===== src/rtl/vec_magnitude_iter_if.sv =====
// Valid/ready stream bundle for vec_magnitude_iter: vector in, magnitude out.
interface vec_magnitude_iter_if #(
    parameter int unsigned W = 8
);
    logic         in_valid;
    logic         in_ready;
    logic [W-1:0] in_x;
    logic [W-1:0] in_y;
    logic [W-1:0] in_z;
    logic         out_valid;
    logic         out_ready;
    logic [W:0]   out_mag;
    logic         out_exact;

    // Engine side
    modport slave (
        input  in_valid, in_x, in_y, in_z, out_ready,
        output in_ready, out_valid, out_mag, out_exact
    );

    // Source/consumer side
    modport master (
        output in_valid, in_x, in_y, in_z, out_ready,
        input  in_ready, out_valid, out_mag, out_exact
    );
endinterface


===== src/rtl/vec_magnitude_iter.sv =====
// Vector magnitude engine: sqrt(x^2 + y^2 [+ z^2]) with a fixed-latency bit-serial
// integer square root, optional round-to-nearest and optional signed components.
module vec_magnitude_iter #(
    parameter int unsigned W      = 8,
    parameter int unsigned DIMS   = 2,
    parameter int unsigned ROUND  = 0,
    parameter int unsigned SIGNED = 0
) (
    input  logic                 clk,
    input  logic                 rst,
    input  logic                 ena,
    output logic                 busy,
    vec_magnitude_iter_if.slave  bus
);

    // Sum of squares width: three 2W-bit squares never exceed 2W+2 bits.
    localparam int unsigned SW   = 2 * W + 2;
    localparam int unsigned CntW = $clog2(W + 2);
    localparam logic [CntW-1:0] IterLast = CntW'(W + 1);
    // Largest power of four below 2^SW; starting here avoids a leading-one search.
    localparam logic [SW-1:0]   PowInit  = SW'(1) << (2 * W);

    typedef enum logic [2:0] {
        StIdle,
        StSquare,
        StSum,
        StSqrt,
        StFin,
        StDone
    } state_e;

    state_e          state_q, state_d;
    logic [W-1:0]    ax_q, ax_d, ay_q, ay_d, az_q, az_d;
    logic [2*W-1:0]  sqx_q, sqx_d, sqy_q, sqy_d, sqz_q, sqz_d;
    logic [SW-1:0]   rem_q, rem_d, root_q, root_d, pow_q, pow_d;
    logic [CntW-1:0] cnt_q, cnt_d;
    logic [W:0]      mag_q, mag_d;
    logic            exact_q, exact_d;
    logic [SW:0]     trial;
    logic            round_up;

    function automatic logic [W-1:0] abs_c(input logic [W-1:0] c);
        // Two's complement negation; the most negative value wraps to 2^(W-1) unsigned.
        if (SIGNED != 0 && c[W-1]) begin
            return (~c) + {{(W-1){1'b0}}, 1'b1};
        end
        return c;
    endfunction

    function automatic logic [2*W-1:0] sq(input logic [W-1:0] c);
        return {{W{1'b0}}, c} * {{W{1'b0}}, c};
    endfunction

    // Next-state logic for the FSM and datapath.
    always_comb begin
        state_d  = state_q;
        ax_d     = ax_q;
        ay_d     = ay_q;
        az_d     = az_q;
        sqx_d    = sqx_q;
        sqy_d    = sqy_q;
        sqz_d    = sqz_q;
        rem_d    = rem_q;
        root_d   = root_q;
        pow_d    = pow_q;
        cnt_d    = cnt_q;
        mag_d    = mag_q;
        exact_d  = exact_q;
        trial    = {1'b0, root_q} + {1'b0, pow_q};
        round_up = (ROUND != 0) && (rem_q > root_q);

        unique case (state_q)
            StIdle: begin
                if (bus.in_valid) begin
                    ax_d    = abs_c(bus.in_x);
                    ay_d    = abs_c(bus.in_y);
                    az_d    = abs_c(bus.in_z);
                    state_d = StSquare;
                end
            end
            StSquare: begin
                sqx_d   = sq(ax_q);
                sqy_d   = sq(ay_q);
                sqz_d   = (DIMS == 3) ? sq(az_q) : '0;
                state_d = StSum;
            end
            StSum: begin
                rem_d   = {2'b00, sqx_q} + {2'b00, sqy_q} + {2'b00, sqz_q};
                root_d  = '0;
                pow_d   = PowInit;
                cnt_d   = '0;
                state_d = StSqrt;
            end
            StSqrt: begin
                // W+1 iterations, then one cycle to recognise the count has run out.
                if (cnt_q == IterLast) begin
                    state_d = StFin;
                end else begin
                    if ({1'b0, rem_q} >= trial) begin
                        rem_d  = rem_q - trial[SW-1:0];
                        root_d = (root_q >> 1) + pow_q;
                    end else begin
                        root_d = root_q >> 1;
                    end
                    pow_d = pow_q >> 2;
                    cnt_d = cnt_q + CntW'(1);
                end
            end
            StFin: begin
                exact_d = (rem_q == '0);
                mag_d   = root_q[W:0] + {{W{1'b0}}, round_up};
                state_d = StDone;
            end
            StDone: begin
                if (bus.out_ready) begin
                    state_d = StIdle;
                end
            end
            default: state_d = StIdle;
        endcase
    end

    // State registers; ena low freezes everything, reset overrides ena.
    always_ff @(posedge clk) begin
        if (rst) begin
            state_q <= StIdle;
            ax_q    <= '0;
            ay_q    <= '0;
            az_q    <= '0;
            sqx_q   <= '0;
            sqy_q   <= '0;
            sqz_q   <= '0;
            rem_q   <= '0;
            root_q  <= '0;
            pow_q   <= '0;
            cnt_q   <= '0;
            mag_q   <= '0;
            exact_q <= 1'b0;
        end else if (ena) begin
            state_q <= state_d;
            ax_q    <= ax_d;
            ay_q    <= ay_d;
            az_q    <= az_d;
            sqx_q   <= sqx_d;
            sqy_q   <= sqy_d;
            sqz_q   <= sqz_d;
            rem_q   <= rem_d;
            root_q  <= root_d;
            pow_q   <= pow_d;
            cnt_q   <= cnt_d;
            mag_q   <= mag_d;
            exact_q <= exact_d;
        end
    end

    // Handshake and status outputs decoded from the registered state.
    always_comb begin
        bus.in_ready  = (state_q == StIdle);
        bus.out_valid = (state_q == StDone);
        bus.out_mag   = mag_q;
        bus.out_exact = exact_q;
        busy          = (state_q != StIdle);
    end

endmodule


===== src/flat_wrapper.sv =====
// flat-port wrapper written by rule: the top's interface ports become plain ports
module vec_magnitude_iter_flat 
#(
    parameter int unsigned W      = 8,
    parameter int unsigned DIMS   = 2,
    parameter int unsigned ROUND  = 0,
    parameter int unsigned SIGNED = 0
)
  (clk, rst, ena, busy, bus_in_valid, bus_in_x, bus_in_y, bus_in_z, bus_out_ready, bus_in_ready, bus_out_valid, bus_out_mag, bus_out_exact);
  vec_magnitude_iter_if #(.W(W)) bus_i ();
  input  logic clk;
  input  logic rst;
  input  logic ena;
  output logic busy;
  input wire logic [$bits(bus_i.in_valid)-1:0] bus_in_valid;
  input wire logic [$bits(bus_i.in_x)-1:0] bus_in_x;
  input wire logic [$bits(bus_i.in_y)-1:0] bus_in_y;
  input wire logic [$bits(bus_i.in_z)-1:0] bus_in_z;
  input wire logic [$bits(bus_i.out_ready)-1:0] bus_out_ready;
  output wire logic [$bits(bus_i.in_ready)-1:0] bus_in_ready;
  output wire logic [$bits(bus_i.out_valid)-1:0] bus_out_valid;
  output wire logic [$bits(bus_i.out_mag)-1:0] bus_out_mag;
  output wire logic [$bits(bus_i.out_exact)-1:0] bus_out_exact;
  assign bus_i.in_valid = bus_in_valid;
  assign bus_i.in_x = bus_in_x;
  assign bus_i.in_y = bus_in_y;
  assign bus_i.in_z = bus_in_z;
  assign bus_i.out_ready = bus_out_ready;
  assign bus_in_ready = bus_i.in_ready;
  assign bus_out_valid = bus_i.out_valid;
  assign bus_out_mag = bus_i.out_mag;
  assign bus_out_exact = bus_i.out_exact;
  vec_magnitude_iter #(.W(W), .DIMS(DIMS), .ROUND(ROUND), .SIGNED(SIGNED)) u_core (.clk(clk), .rst(rst), .ena(ena), .busy(busy), .bus(bus_i));
endmodule

===== config.mk =====
export PLATFORM = ihp-sg13g2
export DESIGN_NAME = vec_magnitude_iter_flat
export DESIGN_NICKNAME = d
export VERILOG_FILES = /design/src/rtl/vec_magnitude_iter_if.sv /design/src/rtl/vec_magnitude_iter.sv /design/src/flat_wrapper.sv
export SDC_FILE = /design/constraint.sdc
export NUM_CORES = 1
export LEC_CHECK = 0
export BUFFER_PORTS_ARGS = -buffer_cell sg13g2_buf_2
export CORE_ASPECT_RATIO = 1.1
export CORE_UTILIZATION = 45
export CTS_CLUSTER_DIAMETER = 50
export CTS_CLUSTER_SIZE = 8
export DETAILED_ROUTE_END_ITERATION = 10
export PLACE_DENSITY = 0.63
export SLEW_MARGIN = 20
export SYNTH_ARGS = -nofsm -noshare
export SYNTH_HDL_FRONTEND = slang
export SYNTH_SLANG_ARGS = --single-unit
export TNS_END_PERCENT = 30

===== constraint.sdc =====
create_clock -name clk -period 2.9 [get_ports clk]
set_input_delay 0.29 -clock clk [delete_from_list [all_inputs] [get_ports clk]]
set_output_delay 0.29 -clock clk [all_outputs]
set_load 0.02 [all_outputs]

== Word level (Yosys, flattened, before mapping) ==
Cells that the tools add are included.
Widths: inputs -> output; s select.

* Flip-flop bits (word level): 119
* Bits of input ports: 29

* $add $sub $neg: 5
* Multiply operators: 2
* Magnitude comparators: 1
* Equal/unequal tests: 11
* Muxes and demuxes: 14
* Reduce and logical (&&, ||, !) cells: 10

{| class="wikitable"
|+ Operators with widths
! kind !! count
|-
| $pmux 18 s2 || 3
|-
| $mux 18 || 5
|-
| $mul 8x8->16 || 2
|-
| $add 18x18->19 || 1
|-
| $ge 18x19->1 || 1
|-
| $add 17x18->18 || 1
|-
| $logic_not 18->1 || 1
|-
| $pmux 3 s6 || 1
|-
| $sub 18x18->18 || 1
|-
| $add 16x16->17 || 1
|-
| $mux 3 || 3
|-
| $pmux 4 s2 || 1
|-
| $reduce_and 4->1 || 2
|-
| $eq 3x2->1 const B || 2
|-
| $eq 3x3->1 const B || 2
|-
| $ne 2x2->1 const B || 3
|-
| $reduce_and 3->1 || 2
|-
| $add 4x1->4 const B || 1
|-
| $eq 4x4->1 const B || 1
|-
| $mux 4 || 1
|-
| $ne 2x1->1 const B || 2
|-
| $reduce_and 2->1 || 2
|-
| $eq 3x1->1 const B || 1
|-
| $logic_not 3->1 || 1
|-
| other kinds (2) || 2
|}

== Depth between registers and ports, before layout ==
Gate-level depths: netlist (run 1).

* Depth after elaboration: 5
* Depth in mapped cells: 23
* Depth with buffers taken out: 13

== Worst setup path before layout (run 1) ==
Ideal clock, no wire load.

* Path kind: register to register
* Start: register u_core.root_q[0]
* End: register u_core.rem_q[8]
* Setup time: 0.138 ns
* Data arrival time: 2.296 ns
* Required time: 2.762 ns
* Slack: 0.466 ns
* Cell stages (with the launch flop): 23
* Buffers on the path: 10
* Period minus slack after synthesis: 2.434 ns
* Path through: dfrbpq_1 -> buf_16 -> nand3_1 -> buf_4 -> or2_1 -> buf_4 -> a221oi_1 -> buf_2 -> o21ai_1 -> buf_2 -> xnor2_1 -> o21ai_1 -> o21ai_1 -> buf_4 -> a221oi_1 -> buf_4 -> o21ai_1 -> buf_4 -> a22oi_1 -> or3_1 -> buf_8 -> buf_16 -> a221oi_1

* Cells in the longest elaborated chain, start to end: 5
* Elaborated cells on any way between the ends: 8
* Those cells by class: 2 x add/sub; 1 x order compare; 1 x eq/ne; 3 x mux; 1 x reduce/logical

{| class="wikitable"
|+ RTL lines
! item !! RTL line !! text
|-
| start, declared || vec_magnitude_iter.sv:35 || <nowiki>logic [SW-1:0] rem_q, rem_d, root_q, root_d, pow_q, pow_d;</nowiki>
|-
| start signal, assigned || vec_magnitude_iter.sv:148 || <nowiki>root_q <= root_d;</nowiki>
|-
| $add 18x18->19 * || vec_magnitude_iter.sv:69 || <nowiki>trial = {1'b0, root_q} + {1'b0, pow_q};</nowiki>
|-
| $sub 18x18->18 || vec_magnitude_iter.sv:100 || <nowiki>rem_d = rem_q - trial[SW-1:0];</nowiki>
|-
| $mux 18 || vec_magnitude_iter.sv:99 || <nowiki>if ({1'b0, rem_q} >= trial) begin</nowiki>
|-
| $mux 18 || vec_magnitude_iter.sv:96 || <nowiki>if (cnt_q == IterLast) begin</nowiki>
|-
| $pmux 18 s2 || vec_magnitude_iter.sv:72 || <nowiki>unique case (state_q)</nowiki>
|-
| end signal, assigned || vec_magnitude_iter.sv:147 || <nowiki>rem_q <= rem_d;</nowiki>
|-
| end, declared || vec_magnitude_iter.sv:35 ||
|}

Every way passes the cells marked *; elsewhere a longest branch is shown, timed or not. The select of a mux whose other input is x is not followed.
A chain may end at the register's enable or synchronous reset.

== Worst setup path in the final report (run 1) ==
* Start: register u_core.pow_q[6]
* End: register u_core.root_q[10]

* Cells in the longest elaborated chain, start to end: 5
* Elaborated cells on any way between the ends: 6
* Those cells by class: 2 x add/sub; 1 x order compare; 3 x mux

{| class="wikitable"
|+ RTL lines
! item !! RTL line !! text
|-
| start, declared || vec_magnitude_iter.sv:35 ||
|-
| start signal, assigned || vec_magnitude_iter.sv:149 || <nowiki>pow_q <= pow_d;</nowiki>
|-
| $add 18x18->19 || vec_magnitude_iter.sv:69 ||
|-
| $ge 18x19->1 || vec_magnitude_iter.sv:99 ||
|-
| $mux 18 * || vec_magnitude_iter.sv:99 ||
|-
| $mux 18 * || vec_magnitude_iter.sv:96 ||
|-
| $pmux 18 s2 * || vec_magnitude_iter.sv:72 ||
|}

Marked as above.

==> results of run 1 <==
-- cell usage in the layout (no fill, tap or decap), types with 6 or more instances in the layout --
| cell type | n |
|---|---|
| a21o_1 | 23 |
| a21oi_1 | 161 |
| a221oi_1 | 41 |
| a22oi_1 | 54 |
| and2_1 | 32 |
| and3_1 | 12 |
| buf_1 | 197 |
| buf_16 | 16 |
| buf_2 | 52 |
| dfrbpq_1 | 101 |
| dfrbpq_2 | 7 |
| inv_1 | 79 |
| mux2_1 | 11 |
| nand2_1 | 248 |
| nand2b_1 | 32 |
| nand3_1 | 90 |
| nand3b_1 | 15 |
| nand4_1 | 33 |
| nor2_1 | 158 |
| nor2b_1 | 18 |
| nor3_1 | 49 |
| nor4_1 | 12 |
| nor4_2 | 6 |
| o21ai_1 | 159 |
| or2_1 | 20 |
| or3_1 | 9 |
| or4_1 | 23 |
| tiehi | 108 |
| xnor2_1 | 91 |
| xor2_1 | 45 |
-- power groups by stage --
| stage | Clock (mW) | Sequential [mW] | Combinational [mW] |
|---|---|---|---|
| after floorplan | 0 | 2.09 | 0.426 |
| after global placement | 0 | 2.12 | 0.464 |
| after detailed placement | 0 | 2.12 | 0.472 |
| after CTS | 1.33 | 2.10 | 0.474 |
| after global routing | 1.39 | 2.11 | 0.543 |
| final | 1.30 | 2.11 | 0.487 |
-- state kept, by name (all words and copies together) (netlist names) --
register	count
u_core.rem_q	18
u_core.ax_q	8
u_core.cnt_q	4
u_core.state_q	3
u_core.pow_q	9
u_core.sqx_q	15
u_core.ay_q	8
u_core.bus.out_exact	1
u_core.root_q	18
u_core.sqy_q	15
u_core.bus.out_mag	9
-- final timing paths --
| path | start | end | slack (ns) | depth (start not counted) |
|---|---|---|---|---|
| worst max-delay path | u_core.pow_q[6]$_SDFFE_PP0P_ | u_core.root_q[10]$_SDFFE_PP0P_ | 0.22 | 17 |
| worst min-delay path | bus_in_y[0] | u_core.ay_q[0]$_SDFFE_PP0P_ | 0.15 | 3 |
| worst max register to register | u_core.pow_q[6]$_SDFFE_PP0P_ | u_core.root_q[10]$_SDFFE_PP0P_ | 0.22 | 17 |
| worst min register to register | u_core.bus.out_mag[3]$_SDFFE_PP0P_ | u_core.bus.out_mag[3]$_SDFFE_PP0P_ | 0.30 | 2 |
-- metrics by stage --
step | instances | hold slack (ns) | area, um2
detailed placement | 1876 | 0.2940 | 21570
global placement | 1876 | 0.2884 | 21570
CTS | 1897 | 0.1244 | 22340
global route | 1934 | 0.1012 | 22710
finish | 1934 | 0.1496 | 22710
floorplan | 1896 | 0.2806 | 22250
-- layout make-up --
cell class	instances	share of cell area, %
Clock buffer	17	3.300
Tie cell	108	3.452
Multi-Input combinational cell	1365	59.09
Clock inverter	4	0.09589
Inverter	77	1.862
Sequential cell	108	23.36
Timing Repair Buffer	255	8.838
-- cell families after synthesis --
family	count (synthesis)	share of synthesized area, %
AOI/OAI and AO/OA	442	20.63
xor gates and xnor gates	136	9.195
buffers and inverters	315	13.01
DFF	108	24.64
muxes	11	0.9296
other	1	0.03380
and+or+nand+nor	776	31.56
-- per-layer routing --
layer   track usage (%)  up-vias
Metal1                -     6313
Metal2            23.85     5502
Metal4           0.2566        6
Metal5                0        -
Metal3            12.96      388
-- worst max-delay path, stage by stage, from the launching register on --
cell	delay [ns]
dfrbpq_1	0.27
o21ai_1	0.15
or4_1	0.21
a221oi_1	0.15
or4_2	0.23
buf_1	0.10
nand3_1	0.10
a22oi_1	0.15
o21ai_1	0.14
a221oi_1	0.18
o21ai_1	0.17
buf_2	0.12
a21oi_1	0.09
nor3_2	0.07
buf_8	0.10
buf_2	0.09
or4_1	0.19
nand4_1	0.04
-- timing repair --
item                       4_1_cts  5_1_grt
gates resized for setup          0       19
setup endpoints to repair        0       41
setup buffers                    0       39
==> metrics.yaml, run 1 <==
tritoncts: "built"
fmax_ghz: 0.3733
cts_hold_buffers: 0
track_usage_pct: 8.991
synthCells: 1789
gr-total-overflow: 0
cts.sinks: 108
post-place-ws_ns: 0.1037
min-delay-path-class: "in -> reg"
cts_buffers: 17
taps: 0
swShare_pct: 20.89
start_util_pct: 45.55
wl_metal2_mm: 24.00
worst-setup-path-type: "reg -> reg"
synth-seq-area-share_pct: 24.64
htree_levels: 4
wirelength_mm: 43.59
port_buffers: 33
cap_violations: 0
synth.top_cell.area_share_pct: 24.64
drive_above_1_share_pct: 5.636
antenna_found_initial: 0
metal3_length_mm: 17.41
period_minus_slack_ns: 2.679
setup_viol: 0
maxSlewHeadroom_pct: 81.11
dieArea_um2: 64250
cts_max_path_buffers: 2
gp_congestion: 0.4776
rows: 60
seq_area_um2: 5303
netSwitchingPower_uw: 813.6
worst_pin_slew_ns: 0.4737
ir_drop_uv: 2754
fin_crit_sh_pct: 92.38
synth_area_leaders: "dfrbpq_1, nand2_1, a21oi_1, o21ai_1, xnor2_1"
num_vias: 12210
combPwrFrac_pct: 12.5
crit_path_end_kind: "flip-flop"
grt_pass1_vias: 11470
p_per_area_nw_per_um2: 171.5
clk_latency_ns: 0.32
setup_tns_ns: 0
coreArea_um2: 47140
internal_power_mw: 3.079
die_height_um: 264.1
finalHoldViolations: 0
highest_layer: "Metal5"
area_growth_pct: 5.746
crit_required_ns: 3.08
finalPower_mw: 3.894
cp_max_fo: 8
yosysWarnings: 1
status: "finished, violations left"
clkTransAtPathRegs_ns: 0.03
p_clk_share_pct: 33.4
synth.top_cells.by_count: "nand2_1, a21oi_1, o21ai_1"
drv_fanout: 1
slew_violations: 0
drc: 0
grt_pass1_wl_mm: 70.91
hpwl_mm: 34.49
metal4_length_mm: 2.113
timing.final.ws_setup_ns: 0.2211
grt_max_degree: 17
drt_iter0_drc: 817
fin_util_pct: 48.17
chipWidth_um: 243.3
postRouteAntennaNets: 0
antennaDiodeCount: 0
arrival_ns: 2.86
firstDrtPassIters: 5
ys_types: 39
yosysTopAreaCell: "dfrbpq_1"
cts_root_buffer: "buf_8"
viasPerCell: 6.313
layout.nets: 1961
seqPwrFrac_pct: 54.1
p_leak_nw: 1592
violations: "fanout limit"
ys_ff_latch: 108
synth_area_um2: 21470
ios: 42
ys.flop_type: "dfrbpq_1"
crit_path_start_kind: "flip-flop"
multiInputGateArea_um2: 13420
skew_ns: 0.02142
wl_per_cell_um: 22.54
synthMostInstantiatedCell: "nand2_1"
avgSynthCellArea_um2: 12.00
fill_cells: 2976
(Power assumes the default switching activity.)
==> run 2: changes to the inputs <==
--- a/config.mk
+++ b/config.mk
@@ -7,6 +7,7 @@
 export LEC_CHECK = 0
 export BUFFER_PORTS_ARGS = -buffer_cell sg13g2_buf_2
 export CORE_ASPECT_RATIO = 1.1
+export CORE_MARGIN = 20
 export CORE_UTILIZATION = 45
 export CTS_CLUSTER_DIAMETER = 50
 export CTS_CLUSTER_SIZE = 8
==> metrics.yaml, run 2 (synthesis gave the netlist of run 1 again) <==
fin_util_pct: 48.48  # +0.31 points
p_leak_nw: 1553  # -2.4%
coreArea_um2: 46350  # -1.7%
viasPerCell: 6.299  # -0.22%
worst-setup-path-type: "reg -> reg"
seqPwrFrac_pct: 54.1  # about the same
p_per_area_nw_per_um2: 173.2  # +1.0%
num_vias: 12010  # -1.6%
start_util_pct: 46.32  # +0.77 points
taps: 0  # unchanged
combPwrFrac_pct: 12.6  # about the same
cts_hold_buffers: 0  # unchanged
violations: "fanout limit"
wl_per_cell_um: 22.47  # -0.31%
htree_levels: 4  # unchanged
post-place-ws_ns: 0.1141  # +0.01039 ns
dieArea_um2: 66810  # +4.0%
grt_pass1_vias: 11330  # -1.2%
crit_path_cell_trace: "buf_1, nand2_1, o21ai_1, a221oi_1, buf_2, nor4_1, or4_1, a221oi_1, o21ai_1, a221oi_1, o21ai_1, buf_1, a21oi_1, nor3_2, buf_8, buf_2, or4_1, nand4_1"
status: "finished, violations left"
cp_slowest_cell: "dfrbpq_1"
maxSlewHeadroom_pct: 84.01  # +2.9 points
firstDrtPassIters: 5  # unchanged
postRouteAntennaNets: 0  # unchanged
clkTransAtPathRegs_ns: 0.03  # about the same
fill_cells: 2933  # -1.4%
top_regs: "u_core.rem_q x18, u_core.root_q x18"
drive_above_1_share_pct: 4.929  # -0.71 points
arrival_ns: 2.87  # about the same
chipWidth_um: 248.3  # +2.1%
tritoncts: "built"
drt_iter0_drc: 729  # -11%
crit_path_end_kind: "flip-flop"
cts.sinks: 108  # unchanged
cts_root_buffer: "buf_8"
drv_fanout: 1  # unchanged
area_growth_pct: 4.647
cp_max_fo: 8  # unchanged
timing.final.ws_setup_ns: 0.2023  # -0.01877 ns
antenna_found_initial: 0  # unchanged
fmax_ghz: 0.3707  # -0.70%
min-delay-path-class: "in -> reg"
cts_max_path_buffers: 2  # unchanged
critPathMaxStageDelay_ns: 0.24  # -0.03 ns
cts_buffers: 17  # unchanged
setup_tns_ns: 0  # unchanged
drc: 0  # unchanged
metal3_length_mm: 17.27  # -0.80%
netSwitchingPower_uw: 808.4  # -0.63%
cap_violations: 0  # unchanged
clk_latency_ns: 0.30  # -0.02 ns
crit_required_ns: 3.08  # about the same
ir_drop_uv: 16520  # +500%
metal4_length_mm: 1.944  # -8.0%
p_clk_share_pct: 33.3  # about the same
finalHoldViolations: 0  # unchanged
port_buffers: 33  # unchanged
final_cell_mix: "nand2_1, buf_1, a21oi_1"
grt_max_degree: 17  # unchanged
rsz0062_at_grt: "true"
highest_layer: "Metal5"
fin_crit_sh_pct: 93.02  # +0.65 points
ios: 42  # unchanged
die_height_um: 269.1  # +1.9%
rows: 59  # -1.7%
layout.nets: 1934  # -1.4%
setup_viol: 0  # unchanged
track_usage_pct: 8.482  # -0.51 points
gp_congestion: 0.4880  # +2.2%
skew_ns: 0.01047  # -0.01095 ns
hpwl_mm: 33.92  # -1.6%
gr-total-overflow: 0  # unchanged
swShare_pct: 20.77  # -0.13 points
slew_violations: 0  # unchanged
crit_path_start_kind: "flip-flop"
period_minus_slack_ns: 2.698  # +0.01877 ns
wl_metal2_mm: 23.60  # -1.7%
worst_pin_slew_ns: 0.4009  # -0.07274 ns
grt_pass1_wl_mm: 70.06  # -1.2%
internal_power_mw: 3.083  # +0.13%
antennaDiodeCount: 0  # unchanged
layout_commonest_cell: "nand2_1"
wirelength_mm: 42.85  # -1.7%
[run 2: cell count changes in the layout (fill, tap and decap cells not counted)]
| cell | change |
|---|---|
| buf_1 | -21 |
| dfrbpq_1 | +7 |
| dfrbpq_2 | -7 |
| buf_2 | -6 |
| nor4_1 | +2 |
| nor4_2 | -2 |
| buf_4 | -1 |
| buf_8 | +1 |
| nand2_1 | -1 |
| nand2_2 | +1 |
| nor3_1 | +1 |
| nor3_2 | -1 |
[run 2: worst max-delay path, delay by kind of cell, from the launching register on]
| family | cells | cell delay, ns |
|---|---|---|
| compound gates | 7 | 1.11 |
| simple gates | 6 | 0.63 |
| flops | 1 | 0.24 |
| buf+inv | 5 | 0.58 |
[run 2: repair_timing]
item	in CTS	in global routing
setup buffers	0	19
endpoints found under the setup margin	0	40
gates resized for setup	0	5
[run 2: power groups by stage]
stage / clock network [mW] / logic, mW / registers [mW]
after floorplan: 0 / 0.426 / 2.09
after global placement: 0 / 0.473 / 2.12
after detailed placement: 0 / 0.480 / 2.12
after CTS: 1.33 / 0.482 / 2.10
after global routing: 1.38 / 0.548 / 2.11
final: 1.30 / 0.490 / 2.11
[run 2: worst paths after layout]
| path | cells past startpoint | slack, ns | start | end |
|---|---|---|---|---|
| max | 18 | 0.20 | u_core.pow_q[0]$_SDFFE_PP0P_ | u_core.root_q[8]$_SDFFE_PP0P_ |
| min | 2 | 0.15 | rst | u_core.bus.out_mag[7]$_SDFFE_PP0P_ |
| max reg2reg | 18 | 0.20 | u_core.pow_q[0]$_SDFFE_PP0P_ | u_core.root_q[8]$_SDFFE_PP0P_ |
| min reg2reg | 2 | 0.30 | u_core.bus.out_mag[0]$_SDFFE_PP0P_ | u_core.bus.out_mag[0]$_SDFFE_PP0P_ |
[run 2: cell type report]
cell class,count,area (um2),area share (%)
timing repair buffer,228,1809,8.051
tie,108,783.8,3.488
multi-input combinational,1365,13390,59.60
inverter,77,422.8,1.881
sequential,108,5291,23.55
clock inverter,4,21.77,0.09690
clock buffer,17,749.3,3.335
[run 2: through the flow]
stage                     cell area [um2]  power (mW)  cells  hold WS (ns)
after detailed placement            21530       2.605   1867        0.2888
after floorplan                     22250       2.520   1896        0.2806
final                               22470       3.893   1907        0.1473
after CTS                           22300       3.920   1888        0.1089
after global routing                22470       4.040   1907        0.1113
after global placement              21530       2.597   1867        0.2861
[run 2: routing by layer]
layer,GRT usage (%),vias to the layer above
Metal1,-,6247
Metal2,22.85,5435
Metal3,12.18,326
Metal4,0.03896,4
Metal5,0,-
==> run 3: changes to the inputs <==
--- a/config.mk
+++ b/config.mk
@@ -9,10 +9,10 @@
 export CORE_ASPECT_RATIO = 1.1
 export CORE_MARGIN = 20
 export CORE_UTILIZATION = 45
-export CTS_CLUSTER_DIAMETER = 50
+export CTS_CLUSTER_DIAMETER = 200
 export CTS_CLUSTER_SIZE = 8
 export DETAILED_ROUTE_END_ITERATION = 10
-export PLACE_DENSITY = 0.63
+export PLACE_DENSITY = 0.68
 export SLEW_MARGIN = 20
 export SYNTH_ARGS = -nofsm -noshare
 export SYNTH_HDL_FRONTEND = slang
==> metrics.yaml, run 3 (synthesis gave the netlist of run 1 again) <==
hold_end: "u_core.ax_q[2]$_SDFFE_PP0P_"
dieArea_um2: 66810  # unchanged
start_util_pct: 46.32  # unchanged
coreArea_um2: 46350  # unchanged
skew_ns: 0.01245  # +0.001982 ns
grt_max_degree: 17  # unchanged
fill_cells: 2886  # -1.6%
hpwl_mm: 33.84  # -0.24%
rows: 59  # unchanged
placed_cell_area_um2: 21510  # -0.10%
firstDrtPassIters: 5  # unchanged
drv_fanout: 1  # unchanged
tritoncts: "built"
metal3_length_mm: 16.91  # -2.1%
violations: "fanout limit"
fin_crit_sh_pct: 94.11  # +1.1 points
hold_depth: 3  # +1
clk_latency_ns: 0.31  # about the same
drive_above_1_share_pct: 5.068  # +0.14 points
grt_pass1_vias: 11300  # -0.32%
p_leak_nw: 1561  # +0.51%
finalHoldViolations: 0  # unchanged
period_minus_slack_ns: 2.729  # +0.03145 ns
wl_per_cell_um: 22.31  # -0.71%
fin_util_pct: 48.59  # +0.11 points
gr-total-overflow: 0  # unchanged
antenna_found_initial: 0  # unchanged
wl_metal2_mm: 23.96  # +1.5%
cts_root_buffer: "buf_8"
top_regs: "u_core.rem_q x18, u_core.root_q x18"
holdCritStartpoint: "bus_in_x[2]"
cts_max_path_buffers: 2  # unchanged
dp.cells: 1868  # +0.054%
clkTransAtPathRegs_ns: 0.03  # about the same
layout_commonest_cell: "nand2_1"
die_height_um: 269.1  # unchanged
worst-setup-path-type: "reg -> reg"
cp_max_fo: 8  # unchanged
worst_pin_slew_ns: 0.4385  # +0.03757 ns
antennaDiodeCount: 0  # unchanged
status: "finished, violations left"
cts.sinks: 108  # unchanged
num_vias: 12170  # +1.3%
drc: 0  # unchanged
fin_area_um2: 22520  # +0.23%
crit_required_ns: 3.08  # about the same
htree_levels: 4  # unchanged
cts_buffers: 17  # unchanged
track_usage_pct: 8.353  # -0.13 points
final_cell_mix: "nand2_1, buf_1, a21oi_1"
taps: 0  # unchanged
fmax_ghz: 0.3664  # -1.2%
ir_drop_uv: 4909  # -70%
chipWidth_um: 248.3  # unchanged
layout.nets: 1941  # +0.36%
maxSlewHeadroom_pct: 82.51  # -1.5 points
port_buffers: 33  # unchanged
crit_path_end_kind: "flip-flop"
wirelength_mm: 42.71  # -0.34%
ios: 42  # unchanged
area_growth_pct: 4.884
postRouteAntennaNets: 0  # unchanged
metal4_length_mm: 1.835  # -5.6%
min-delay-path-class: "in -> reg"
r2r-end: "u_core.root_q[2]$_SDFFE_PP0P_"
crit_path_start_kind: "flip-flop"
regToRegStartpoint: "u_core.root_q[2]$_SDFFE_PP0P_"
cap_violations: 0  # unchanged
grt_pass1_wl_mm: 68.97  # -1.6%
reg2reg_depth: 17  # -1
gp_congestion: 0.4873  # -0.14%
slew_violations: 0  # unchanged
r2r_slack_ns: 0.17  # -0.03 ns
instances_no_fill: 1914  # +0.37%
setup_viol: 0  # unchanged
rsz0062_at_grt: "true"
arrival_ns: 2.91  # +0.04 ns
drt_iter0_drc: 738  # +1.2%
viasPerCell: 6.357  # +0.92%
p_per_area_nw_per_um2: 173.2  # about the same
-- run 3: per-stage QoR --
stage	setup TNS [ns]	hold WS [ns]	setup WS, ns	power (mW)
floorplan	0	0.2806	0.4657	2.520
global placement	0	0.2886	0.1067	2.581
detailed placement	0	0.2916	0.02125	2.590
CTS	0	0.1331	0.05306	3.911
global route	-0.06025	0.1373	-0.03255	4.042
finish	0	0.1613	0.1709	3.900
-- run 3: cell type report --
| type | count | area (um2) | area share (%) |
|---|---|---|---|
| clock buffer | 17 | 749.3 | 3.327 |
| clock inverter | 4 | 21.77 | 0.09668 |
| inverter | 77 | 422.8 | 1.877 |
| multi-input combinational | 1365 | 13380 | 59.43 |
| sequential | 108 | 5296 | 23.52 |
| tie | 108 | 783.8 | 3.481 |
| timing repair buffer | 235 | 1862 | 8.266 |
-- run 3: worst max path at each step --
stage                                             start  slack (ns)  cells past startpoint                            end
after floorplan           u_core.root_q[0]$_SDFFE_PP0P_        0.47                     22   u_core.rem_q[8]$_SDFFE_PP0P_
after global routing      u_core.root_q[0]$_SDFFE_PP0P_       -0.03                     17   u_core.rem_q[7]$_SDFFE_PP0P_
after global placement    u_core.root_q[1]$_SDFFE_PP0P_        0.11                     15   u_core.rem_q[3]$_SDFFE_PP0P_
final                     u_core.root_q[2]$_SDFFE_PP0P_        0.17                     17  u_core.root_q[2]$_SDFFE_PP0P_
after detailed placement  u_core.root_q[1]$_SDFFE_PP0P_        0.02                     15  u_core.rem_q[13]$_SDFFE_PP0P_
after CTS                 u_core.root_q[6]$_SDFFE_PP0P_        0.05                     16   u_core.rem_q[4]$_SDFFE_PP0P_
-- run 3: routing by layer --
| metal | global-route usage (%) | up-vias | share of wire, % |
|---|---|---|---|
| Metal4 | 0.08440 | 0 | 4.3 |
| Metal1 | - | 6281 | - |
| Metal2 | 22.74 | 5529 | 56 |
| Metal5 | 0 | - | 0 |
| Metal3 | 11.78 | 357 | 40 |
-- run 3: critical path: stages (launching register included) --
cell      delay (ns)
dfrbpq_1        0.26
o21ai_1         0.11
or2_1           0.18
a221oi_1        0.26
or4_1           0.23
buf_1           0.11
buf_1           0.08
nand3_1         0.12
a21o_2          0.21
o21ai_1         0.15
nand2_2         0.15
nand2b_1        0.07
a22oi_1         0.07
nor3_2          0.13
buf_8           0.11
buf_1           0.15
or4_1           0.13
nand4_1         0.09
-- run 3: what timing repair did --
action / CTS / global route
gates cloned: 0 / 0
pin swaps: 1 / 14
hold buffers: 0 / 0
gates resized for setup: 0 / 10
setup buffers: 1 / 24
endpoints found under the setup margin: 1 / 36
-- run 3: where the power goes --
group / internal, mW / switching, mW
Sequential: 2.07 / 0.0360
Combinational: 0.177 / 0.307
Clock: 0.831 / 0.479
Total: 3.08 / 0.821
